**config.mk**
```make
export PLATFORM = asap7
export DESIGN_NAME = regfile_wb_arbiter
export DESIGN_NICKNAME = d
export VERILOG_FILES = /design/src/rtl/regfile_wb_arbiter.sv
export SDC_FILE = /design/constraint.sdc
export NUM_CORES = 1
export LEC_CHECK = 0
export BUFFER_PORTS_ARGS = -buffer_cell BUFx2_ASAP7_75t_R
export CAP_MARGIN = 10
export CORE_ASPECT_RATIO = 1.4
export CORE_MARGIN = 1
export CORE_UTILIZATION = 35
export CORNER = BC
export CTS_BUF_LIST = BUFx4_ASAP7_75t_R BUFx8_ASAP7_75t_R
export CTS_CLUSTER_DIAMETER = 15
export DETAILED_ROUTE_END_ITERATION = 7
export GPL_TIMING_DRIVEN = 0
export PLACE_DENSITY = 0.52
export SYNTH_ARGS = -nofsm -noshare
export SYNTH_HDL_FRONTEND = slang
export SYNTH_SLANG_ARGS = --single-unit
```
**constraint.sdc**
```tcl
# times in ps, capacitances in fF
create_clock -name clk -period 280 [get_ports clk]
set_input_delay 42 -clock clk [delete_from_list [all_inputs] [get_ports clk]]
set_output_delay 42 -clock clk [all_outputs]
set_load 1 [all_outputs]
```
**src/rtl/regfile_wb_arbiter.sv**
```systemverilog
// Write-side arbiter for the 32x32 register file: merges the ALU writeback (port A)
// with FIFO-buffered long-latency results (port B) and tracks pending destinations.
module regfile_wb_arbiter #(
    parameter int unsigned DATA_W       = 32,
    parameter int unsigned ADDR_W       = 5,
    parameter int unsigned DEPTH        = 4,
    parameter int unsigned STARVE_LIMIT = 3
) (
    input  logic                 clk,
    input  logic                 rst_n,
    input  logic                 a_valid,
    output logic                 a_ready,
    input  logic [ADDR_W-1:0]    a_rd,
    input  logic [DATA_W-1:0]    a_data,
    input  logic                 b_valid,
    output logic                 b_ready,
    input  logic [ADDR_W-1:0]    b_rd,
    input  logic [DATA_W-1:0]    b_data,
    input  logic                 iss_valid,
    input  logic [ADDR_W-1:0]    iss_rd,
    output logic [2**ADDR_W-1:0] busy,
    output logic                 WE3,
    output logic [ADDR_W-1:0]    A3,
    output logic [DATA_W-1:0]    WD3
);

    localparam int unsigned PTR_W = $clog2(DEPTH);
    localparam int unsigned CNT_W = (STARVE_LIMIT > 0) ? $clog2(STARVE_LIMIT + 1) : 1;

    typedef enum logic [1:0] {
        GNT_IDLE,
        GNT_A,
        GNT_FIFO,
        GNT_BYPASS
    } gnt_e;

    gnt_e                gnt;
    logic [ADDR_W-1:0]   rd_mem   [DEPTH];
    logic [DATA_W-1:0]   data_mem [DEPTH];
    logic [PTR_W-1:0]    wptr, rptr;
    logic [PTR_W:0]      count;
    logic [CNT_W-1:0]    starve_cnt;
    logic                empty, full, force_b, enq, deq;
    logic [ADDR_W-1:0]   sel_rd;
    logic [DATA_W-1:0]   sel_data;
    logic                sel_b, win;
    logic                we3_from_b;
    logic [2**ADDR_W-1:0] busy_nxt;

    assign empty   = (count == '0);
    assign full    = (count == (PTR_W+1)'(DEPTH));
    assign force_b = !empty && (starve_cnt >= CNT_W'(STARVE_LIMIT));
    assign a_ready = !force_b;
    assign b_ready = !full;

    always_comb begin
        gnt      = GNT_IDLE;
        sel_rd   = '0;
        sel_data = '0;
        sel_b    = 1'b0;
        if (force_b)       gnt = GNT_FIFO;
        else if (a_valid)  gnt = GNT_A;
        else if (!empty)   gnt = GNT_FIFO;
        else if (b_valid)  gnt = GNT_BYPASS;
        case (gnt)
            GNT_A: begin
                sel_rd   = a_rd;
                sel_data = a_data;
            end
            GNT_FIFO: begin
                sel_rd   = rd_mem[rptr];
                sel_data = data_mem[rptr];
                sel_b    = 1'b1;
            end
            GNT_BYPASS: begin
                sel_rd   = b_rd;
                sel_data = b_data;
                sel_b    = 1'b1;
            end
            default: ;
        endcase
    end

    // A bypassed port-B request is consumed directly and never occupies a slot.
    assign enq = b_valid && !full && (gnt != GNT_BYPASS);
    assign deq = (gnt == GNT_FIFO);
    assign win = (gnt != GNT_IDLE) && (sel_rd != '0);

    always_ff @(posedge clk) begin
        if (enq) begin
            rd_mem[wptr]   <= b_rd;
            data_mem[wptr] <= b_data;
        end
    end

    always_ff @(posedge clk or negedge rst_n) begin
        if (!rst_n) begin
            wptr       <= '0;
            rptr       <= '0;
            count      <= '0;
            starve_cnt <= '0;
        end else begin
            if (enq) wptr <= wptr + PTR_W'(1);
            if (deq) rptr <= rptr + PTR_W'(1);
            case ({enq, deq})
                2'b10:   count <= count + (PTR_W+1)'(1);
                2'b01:   count <= count - (PTR_W+1)'(1);
                default: ;
            endcase
            if (deq || empty)
                starve_cnt <= '0;
            else if (gnt == GNT_A && starve_cnt < CNT_W'(STARVE_LIMIT))
                starve_cnt <= starve_cnt + CNT_W'(1);
        end
    end

    always_ff @(posedge clk or negedge rst_n) begin
        if (!rst_n) begin
            WE3        <= 1'b0;
            A3         <= '0;
            WD3        <= '0;
            we3_from_b <= 1'b0;
        end else begin
            WE3        <= win;
            we3_from_b <= win && sel_b;
            if (win) begin
                A3  <= sel_rd;
                WD3 <= sel_data;
            end
        end
    end

    // Clear lands on the edge the register file captures; a same-edge issue re-sets it.
    always_comb begin
        busy_nxt = busy;
        if (WE3 && we3_from_b)
            busy_nxt[A3] = 1'b0;
        if (iss_valid && iss_rd != '0)
            busy_nxt[iss_rd] = 1'b1;
        busy_nxt[0] = 1'b0;
    end

    always_ff @(posedge clk or negedge rst_n) begin
        if (!rst_n) busy <= '0;
        else        busy <= busy_nxt;
    end

endmodule

```
==> results of run 1 <==
worst max path at each step:
stage / to / cells after the start / slack [ps]
after detailed placement: WD3[13] / 9 / -7
after global routing: WD3[14] / 9 / 5
after global placement: WD3[13] / 9 / -7
after CTS: WD3[13] / 9 / 7
after floorplan: WD3[13] / 9 / 26
final: WD3[14] / 10 / 12
area by class of cell:
| class | count | area (um2) |
|---|---|---|
| Inverter | 128 | 5.599 |
| Buffer | 87 | 6.911 |
| Sequential cell | 227 | 73.10 |
| Tap cell | 184 | 5.365 |
| Fill cell | 2357 | 255.6 |
| Clock buffer | 45 | 7.071 |
| Multi-Input combinational cell | 722 | 71.56 |
| Timing Repair Buffer | 198 | 14.97 |
| Tie cell | 80 | 3.499 |
| Clock inverter | 4 | 0.2770 |
kinds of logic after synthesis:
group,count (synthesis)
other cells,2
xor+xnor,7
compound gates,398
flops,227
simple gates,317
buf+inv,215
Yosys cell counts (all sizes together) (25+ instances only):
master     count  area, um2
NAND2         45      3.937
AO222         32      5.599
AO21         210      18.37
OR2           39      3.412
OA211         43      5.016
BUF           87      6.896
OR4           38      3.907
AND2          38      3.324
OAI21         45      5.249
INV          128      5.599
DFFASRHQN     79      29.95
NOR2         114      9.973
AND3          25      2.202
DFFHQN       148      43.16
OA21          50      5.103
flip-flops by register name, indices dropped and copies added, names as in the netlist:
register and count:
data_mem 128, rptr 2, WE3 1, we3_from_b 1, wptr 2, starve_cnt 2
WD3 32, count 3, rd_mem 20, busy 31, A3 5
worst register-to-register path, stage delays in order, from the launching register on:
cell and delay [ps]:
DFFASRHQNx1 42, BUFx6f 19, BUFx3 23, NAND2x1 8, OA211x2 25, OA21x2 19, OR4x2 40, NOR3x2 19
BUFx6f 20, BUFx6f 19, OA21x2 20
timing repair:
action | CTS | global route
hold buffers | 39 | 1
pin swaps | 0 | 0
setup buffers | 3 | 0
endpoints found under the setup margin | 28 | 11
endpoints found under the hold margin | 133 | 4
resized for setup | 0 | 1
metrics by stage:
stage | setup TNS [ps] | cells | total power [W] | hold slack (ps)
floorplan | 0 | 1244 | 0.005560 | 25.10
global placement | -102.8 | 1581 | 0.006224 | 40.33
detailed placement | -117.1 | 1583 | 0.006241 | 40.12
CTS | 0 | 1674 | 0.007352 | 0.1110
global route | 0 | 1675 | 0.007577 | 2.481
finish | 0 | 1675 | 0.007313 | 7.083
where the power goes:
| part | internal [W] | leakage (nW) | switching (W) |
|---|---|---|---|
| Combinational | 0.00183 | 63.4 | 0.00170 |
| Clock | 0.000643 | 6.19 | 0.000451 |
| Sequential | 0.00231 | 32.4 | 0.000378 |
layer usage:
layer	vias up	share of wire	wire (um)
M1	4507	-	-
M4	79	0.085	356
M5	0	0.022	93
M6	0	0	0
M2	6594	0.39	1645
M3	571	0.50	2075
M7	-	0	0
==> impl_metrics.py, run 1 <==
metrics = {
    "global_routing": {
        "busiest_layer": "M2",
        "grt_start_max_net_pins": 31,
        "grt_pass1_wl_mm": 6.180,
        "grtUsagem4": 0.02177,
        "grtUsageTotal": 0.09218,
        "use_m2": 0.2103,
        "overflow": 0,
        "grt_pass1_vias": 10940,
        "grt_use_m3": 0.1969,
    },
    "detailed_routing": {
        "wl_per_cell_um": 2.490,
        "drc": 0,
        "routed_via_density": 7.016,
        "via_count": 11750,
        "wl_mm": 4.171,
        "ant_nets": 0,
        "drt_iter0_drc": 197,
        "firstDrtPassIters": 4,
    },
    "floorplan": {
        "io-pin-count": 156,
        "dieArea_um2": 539.2,
        "num_rows": 92,
        "core_um2": 444.0,
        "start_util": 0.3542,
        "fp.dieW_um": 19.91,
        "die_h_um": 27.08,
    },
    "cells_and_area": {
        "fin_area_um2": 188.4,
        "drive_gt1_frac": 0.3675,
        "layout.nets": 1555,
        "final_cell_mix": "257 x BUFx2, 210 x AO21x1, 148 x DFFHQNx1, 129 x INVx1, 114 x NOR2x1",
        "areaGrowthSynthToFinish_pct": 19.79,
        "final_common_cell": "BUFx2",
        "antenna_cells": 0,
        "final_util": 0.4242,
    },
    "synthesis": {
        "postSynthAreaPerCell_um2": 0.1349,
        "yosysWarnings": 1,
        "synth_xor_area_frac": 0.007140,
        "synth_fa_ha_area_frac": 0,
        "netlist_area_um2": 157.2,
        "synth_comb_area_leader": "compound AO/OA/AOI/OAI gates",
        "yosys.cell_types.count": 33,
        "synth_compound_area_frac": 0.2658,
        "synth-simple-area-share": 0.1821,
        "ys_ff_latch": 227,
        "synth_flop_cell": "DFFHQNx1",
        "syn_inst": 1166,
        "ys_seq_area_frac": 0.4649,
        "synthArstFlopShare": 0.3480,
    },
    "critical_path": {
        "reg2reg_from": "rptr[0]",
        "path_max_fanout": 10,
        "r2r_cells": 10,
        "startpoint": "rptr[0]",
        "end_kind": "register",
        "cp_slowest_stage_delay_ps": 42,
        "cp_top_family": "buffers and inverters",
        "r2r_slack_ps": 12,
        "path_cells": "BUFx6f > BUFx3 > NAND2x1 > OA211x2 > OA21x2 > OR4x2 > NOR3x2 > BUFx6f > BUFx6f > OA21x2",
        "start_kind": "register",
        "critPathBufInv": 4,
        "slowest_stage": "DFFASRHQNx1",
        "crit_type": "reg2reg",
        "r2r_end": "WD3[14]",
        "arrival_ps": 316,
        "critPathRequiredTime_ps": 329,
        "path_common_cell": "BUFx6f",
    },
    "timing": {
        "clock_skew_ps": 3.567,
        "hold_viol_final": 0,
        "finalCriticalPeriod_ps": 267.6,
        "worst_slew_pin_slew_ps": 93.25,
        "fmax_mhz": 3737,
        "setup_viol": 0,
        "timing.final.ws_setup_ps": 12.40,
        "slew_headroom": 0.7086,
        "finalCritPeriodShare": 0.9557,
        "drv_slew": 0,
        "rsz0062_at_grt": "no",
    },
    "placement": {
        "place_area_um2": 177.8,
        "dp_hpwl_mm": 3.008,
        "gp_congestion": 0.5576,
        "place_ws_ps": -6.899,
        "port_buffers": 153,
    },
    "power": {
        "power_density_mw_per_mm2": 38820,
        "max-vdd-ir-drop_uv": 6757,
        "p_leak_nw": 102.0,
    },
    "worst_hold_path": {
        "hold_start": "iss_rd[4]",
        "min_to": "busy[3]",
        "worstHoldPathCells": 3,
        "hold_path_class": "in2reg",
    },
    "cts": {
        "cts-root-buf": "BUFx8",
        "htreeDepth": 1,
        "clk_pin_slew_worst_paths_ps": 12,
        "clkSinkCount": 227,
        "cts_buffers": 27,
        "cts.path.max_buffers": 3,
        "clock_latency_ps": 63,
        "tritoncts": "built",
    },
    "status": {
        "status": "finished, final reports clean",
    },
    "flow_run": {
        "cap_violations": 0,
    },
}
(Power assumes the default switching activity.)
==> inputs of run 2 (changes only) <==
==> constraint.sdc (replaced) <==
# times in ps, capacitances in fF
create_clock -name clk -period 250 [get_ports clk]
set_input_delay 37.5 -clock clk [delete_from_list [all_inputs] [get_ports clk]]
set_output_delay 37.5 -clock clk [all_outputs]
set_load 1 [all_outputs]
==> run 2 against run 1 <==
Against the previous run: the flow now finishes with violations (setup timing); total power is 12% higher; final cell count increased by 0.90%; setup slack got worse by 15 ps; largest power group unchanged; global-route usage increased by 0.17 points; sequential power increased by 12%; core utilization rose by 0.43 points; register-to-register slack got worse by 15 ps; sequential share of layout area fell by 0.39 points; first-iteration DRC count grew 55%; combinational power is 15% higher; largest cell class unchanged.
==> impl_metrics.py, run 2 (synthesized netlist as in run 1, its figures left out) <==
metrics = {
    "status": {
        "status": "complete, but fails checks",
        "failed_checks": "setup timing",
    },
    "placement": {
        "gp_congestion": 0.5683,
        "dp_hpwl_mm": 3.021,
        "dp_cells": 1583,
        "port_buffers": 153,
        "place_area_um2": 177.8,
    },
    "cts": {
        "clock_latency_ps": 63,
        "cts-root-buf": "BUFx8",
        "tritoncts": "built",
        "clk_pin_slew_worst_paths_ps": 12,
        "htreeDepth": 1,
        "clkSinkCount": 227,
        "cts.path.max_buffers": 3,
        "cts_buffers": 26,
    },
    "critical_path": {
        "critPathRequiredTime_ps": 298,
        "path_max_fanout": 10,
        "crit_type": "reg2reg",
        "start_kind": "register",
        "end_kind": "register",
        "arrival_ps": 301,
    },
    "timing": {
        "finalCritPeriodShare": 1.012,
        "clock_skew_ps": 4.302,
        "worst_slew_pin_slew_ps": 87.81,
        "fin_tns_setup_ps": -15.57,
        "drv_slew": 0,
        "finalCriticalPeriod_ps": 253.1,
        "setup_viol": 10,
        "rsz0062_at_grt": "yes",
        "hold_viol_final": 0,
        "slew_headroom": 0.7256,
        "fmax_mhz": 3952,
        "timing.final.ws_setup_ps": -3.052,
    },
    "power": {
        "max-vdd-ir-drop_uv": 9444,
        "power_w": 0.008225,
        "power_density_mw_per_mm2": 43230,
        "p_leak_nw": 104.1,
    },
    "cells_and_area": {
        "final_cell_mix": "255 x BUFx2, 210 x AO21x1, 148 x DFFHQNx1, 128 x INVx1, 114 x NOR2x1",
        "largest_reg_flops": 128,
        "final_util": 0.4285,
        "fin_area_um2": 190.3,
        "antenna_cells": 0,
        "reg_top3": "data_mem: 128 flops, WD3: 32 flops, busy: 31 flops",
        "layout.nets": 1572,
        "areaGrowthSynthToFinish_pct": 20.99,
        "regMostFlops": "data_mem",
        "drive_gt1_frac": 0.3752,
        "final_cells": 1690,
        "final_common_cell": "BUFx2",
    },
    "floorplan": {
        "dieArea_um2": 539.2,
        "num_rows": 92,
        "fp.dieW_um": 19.91,
        "die_h_um": 27.08,
        "core_um2": 444.0,
        "start_util": 0.3542,
        "io-pin-count": 156,
    },
    "global_routing": {
        "grtUsageTotal": 0.09386,
        "overflow": 0,
        "grt_pass1_wl_mm": 6.268,
        "grt_start_max_net_pins": 36,
        "grt_pass1_vias": 10960,
    },
    "worst_hold_path": {
        "hold_path_class": "in2reg",
    },
    "detailed_routing": {
        "drt_iter0_drc": 305,
        "firstDrtPassIters": 4,
        "drc": 0,
        "wl_mm": 4.237,
        "wl_per_cell_um": 2.507,
        "ant_nets": 0,
        "via_count": 11800,
        "routed_via_density": 6.980,
    },
    "flow_run": {
        "cap_violations": 0,
    },
}
## run 2: final cells by class
type / count / area, um2
fill: 2358 / 253.7
tie: 80 / 3.499
clock buffer: 41 / 6.517
tap: 184 / 5.365
buffer: 84 / 7.188
sequential: 227 / 73.10
inverter: 128 / 5.613
clock inverter: 5 / 0.2916
multi-input combinational: 722 / 71.68
timing repair buffer: 219 / 17.00
## run 2: repair_timing
action                                  in CTS  in global routing
hold buffers                                47                  0
pin swaps                                    7                  0
setup buffers                               16                  2
gates resized for setup                     12                 12
endpoints found under the hold margin      138                  0
endpoints found under the setup margin     171                 68
## run 2: final timing paths
check                           start  endpoint  slack, ps  cells after the start
min in group asynchronous       rst_n   WD3[26]         12                      4
hold reg to reg               busy[3]   busy[3]         40                      1
max in group asynchronous       rst_n   WD3[13]        179                      5
setup reg to reg              rptr[0]     A3[0]         -3                     10
setup / recovery              rptr[0]     A3[0]         -3                     10
hold / removal             a_data[20]   WD3[20]          4                      3
## run 2: power breakdown
part	switching, W	total, W	internal (W)
Combinational	0.00193	0.00405	0.00212
Sequential	0.000426	0.00302	0.00259
Clock	0.000498	0.00116	0.000665
## run 2: layer usage
metal  GRT usage  wire (um)  share of wire  up-vias
M5       0.01667         88          0.021        2
M4       0.02111        361          0.085       82
M1             -          -              -     4540
M2        0.2200       1697           0.40     6530
M6             0          6         0.0014        0
M3        0.1976       2083           0.49      642
M7             0          0              0        -
## run 2: stage by stage
stage,hold WS [ps],worst slack (ps)
after global routing,0.4233,-10.86
final,4.239,-3.052
after CTS,0.8739,-1.870
after global placement,40.35,-32.25
after detailed placement,39.55,-32.39
after floorplan,20.60,-0.7659
## run 2: critical path, cell delays in order (launching register included)
cell and delay (ps):
DFFASRHQNx1 42, BUFx6f 16, BUFx6f 15, NAND2x1 7, OA211x2 26, OA21x2 19
OR4x2 40, NOR3x2 16, BUFx6f 18, BUFx6f 15, AO211x2 20
==> inputs of run 3 (changes only) <==
--- a/config.mk
+++ b/config.mk
@@ -15,6 +15,7 @@
 export CTS_CLUSTER_DIAMETER = 15
 export DETAILED_ROUTE_END_ITERATION = 7
 export GPL_TIMING_DRIVEN = 0
+export MAX_ROUTING_LAYER = M5
 export PLACE_DENSITY = 0.52
 export SYNTH_ARGS = -nofsm -noshare
 export SYNTH_HDL_FRONTEND = slang
==> constraint.sdc (replaced) <==
# times in ps, capacitances in fF
create_clock -name clk -period 250 [get_ports clk]
set_input_delay 50 -clock clk [delete_from_list [all_inputs] [get_ports clk]]
set_output_delay 50 -clock clk [all_outputs]
set_load 1 [all_outputs]
==> run 3 against run 2 <==
Against the previous run: the run still ends with setup timing unresolved; fmax rose by 0.45%; die area stayed put; via count is 2.0% lower; count of clock-buffer cells in the layout unchanged; setup slack gained 1.1 ps; hold slack better by 0.68 ps; critical endpoint unchanged; clock power barely moved; non-clock buffer count fell by 46; highest routed layer is now M5; global-route usage grew 2.7 points; register-to-register slack is essentially flat; wire length decreased by 0.61%.
==> impl_metrics.py, run 3 (synthesized netlist as in run 1, its figures left out) <==
metrics = {
    "status": {
        "status": "complete, but fails checks",
        "failed_checks": "setup timing",
    },
    "detailed_routing": {
        "wl_mm": 4.211,
        "drt_iter0_drc": 318,
        "ant_nets": 0,
        "routed_via_density": 7.030,
        "firstDrtPassIters": 4,
        "via_count": 11560,
        "drc": 0,
        "wl_per_cell_um": 2.561,
    },
    "cts": {
        "clkSinkCount": 227,
        "clk_pin_slew_worst_paths_ps": 12,
        "cts.path.max_buffers": 3,
        "cts-root-buf": "BUFx8",
        "htreeDepth": 1,
        "clock_latency_ps": 63,
        "tritoncts": "built",
        "cts_buffers": 26,
    },
    "cells_and_area": {
        "final_cell_mix": "210 x AO21x1, 209 x BUFx2, 148 x DFFHQNx1, 128 x INVx1, 114 x NOR2x1",
        "final_cells": 1644,
        "nFillCells": 2337,
        "areaGrowthSynthToFinish_pct": 18.79,
        "regMostFlops": "data_mem",
        "final_common_cell": "AO21x1",
        "drive_gt1_frac": 0.3555,
        "antenna_cells": 0,
        "reg_top3": "data_mem: 128 flops, WD3: 32 flops, busy: 31 flops",
        "layout.nets": 1526,
        "largest_reg_flops": 128,
        "fin_area_um2": 186.8,
        "regArea_um2": 73.10,
        "multi_input_area_um2": 71.68,
    },
    "critical_path": {
        "start_kind": "register",
        "critPathRequiredTime_ps": 298,
        "arrival_ps": 300,
        "crit_type": "reg2reg",
        "path_max_fanout": 8,
        "end_kind": "register",
    },
    "power": {
        "max-vdd-ir-drop_uv": 9442,
        "p_leak_nw": 101.8,
        "power_density_mw_per_mm2": 43910,
        "power_w": 0.008202,
    },
    "global_routing": {
        "overflow": 0,
        "grt_start_max_net_pins": 36,
        "grt_pass1_wl_mm": 6.196,
        "grt_pass1_vias": 10730,
        "grtUsageTotal": 0.1212,
    },
    "timing": {
        "worst_slew_pin_slew_ps": 92.36,
        "holdWs_ps": 4.919,
        "timing.final.ws_setup_ps": -1.912,
        "drv_slew": 0,
        "setup_viol": 4,
        "slew_headroom": 0.7114,
        "rsz0062_at_grt": "yes",
        "hold_viol_final": 0,
        "fmax_mhz": 3970,
        "fin_tns_setup_ps": -5.735,
        "clock_skew_ps": 3.697,
        "finalCriticalPeriod_ps": 251.9,
        "finalCritPeriodShare": 1.008,
    },
    "floorplan": {
        "fp.dieW_um": 19.91,
        "num_rows": 92,
        "die_h_um": 27.08,
        "io-pin-count": 156,
        "start_util": 0.3542,
        "core_um2": 444.0,
        "dieArea_um2": 539.2,
    },
    "worst_hold_path": {
        "hold_path_class": "in2reg",
    },
    "flow_run": {
        "cap_violations": 0,
    },
    "placement": {
        "gp_congestion": 0.6084,
        "dp_cells": 1583,
        "dp_hpwl_mm": 3.021,
        "place_area_um2": 177.8,
        "port_buffers": 153,
    },
}
-- run 3: final timing paths --
kind                            slack, ps               to       start  cells after the start
worst max-delay path                   -2            A3[0]     rptr[0]                     10
worst min-delay path                    5  data_mem[2][18]  b_data[18]                      2
worst max register to register         -2            A3[0]     rptr[0]                     10
worst min register to register         40          busy[3]     busy[3]                      1
max in group asynchronous             167          WD3[13]       rst_n                      3
min in group asynchronous               8         busy[25]       rst_n                      2
-- run 3: where the power goes --
group          switching, W  internal, W  leakage, nW
Sequential         0.000426      0.00259         32.4
Clock              0.000497     0.000665         5.72
Combinational       0.00193      0.00210         63.8
Total               0.00285      0.00535          102
-- run 3: layout make-up --
cell class                 instances  area share
multi-input combinational        722      0.3837
buffer                            84     0.03848
inverter                         128     0.03005
timing repair buffer             173     0.07244
tie                               80     0.01873
clock inverter                     5    0.001561
clock buffer                      41     0.03489
sequential                       227      0.3914
tap                              184     0.02873
-- run 3: per-layer routing --
metal  GRT usage  vias up  routed length [um]
M1             -     4447                   -
M2        0.2179     6433                1695
M3        0.1941      594                2060
M4       0.02030       84                 349
M5       0.01966        0                 106
M6             -        0                   0
M7             -        -                   0
-- run 3: worst max-delay path, stage by stage, from the launching register on --
cell	delay, ps
DFFASRHQNx1	42
BUFx6f	15
BUFx6f	15
NAND2x1	7
OA211x2	25
OA21x2	19
OR4x2	41
NOR3x2	15
BUFx6f	18
BUFx6f	15
AO211x2	20
-- run 3: what timing repair did --
item,in CTS,in global routing
setup endpoints to repair,171,68
resized for setup,12,11
cloned,0,0
pin swaps,7,0
hold endpoints to repair,13,0
hold buffers,1,0
setup buffers,16,2
-- run 3: metrics by stage --
stage / util / worst slack [ps]
global placement: 0.3991 / -32.36
detailed placement: 0.4005 / -32.50
global route: 0.4207 / -9.847
floorplan: - / -0.7659
finish: 0.4207 / -1.912
CTS: 0.4198 / -1.960
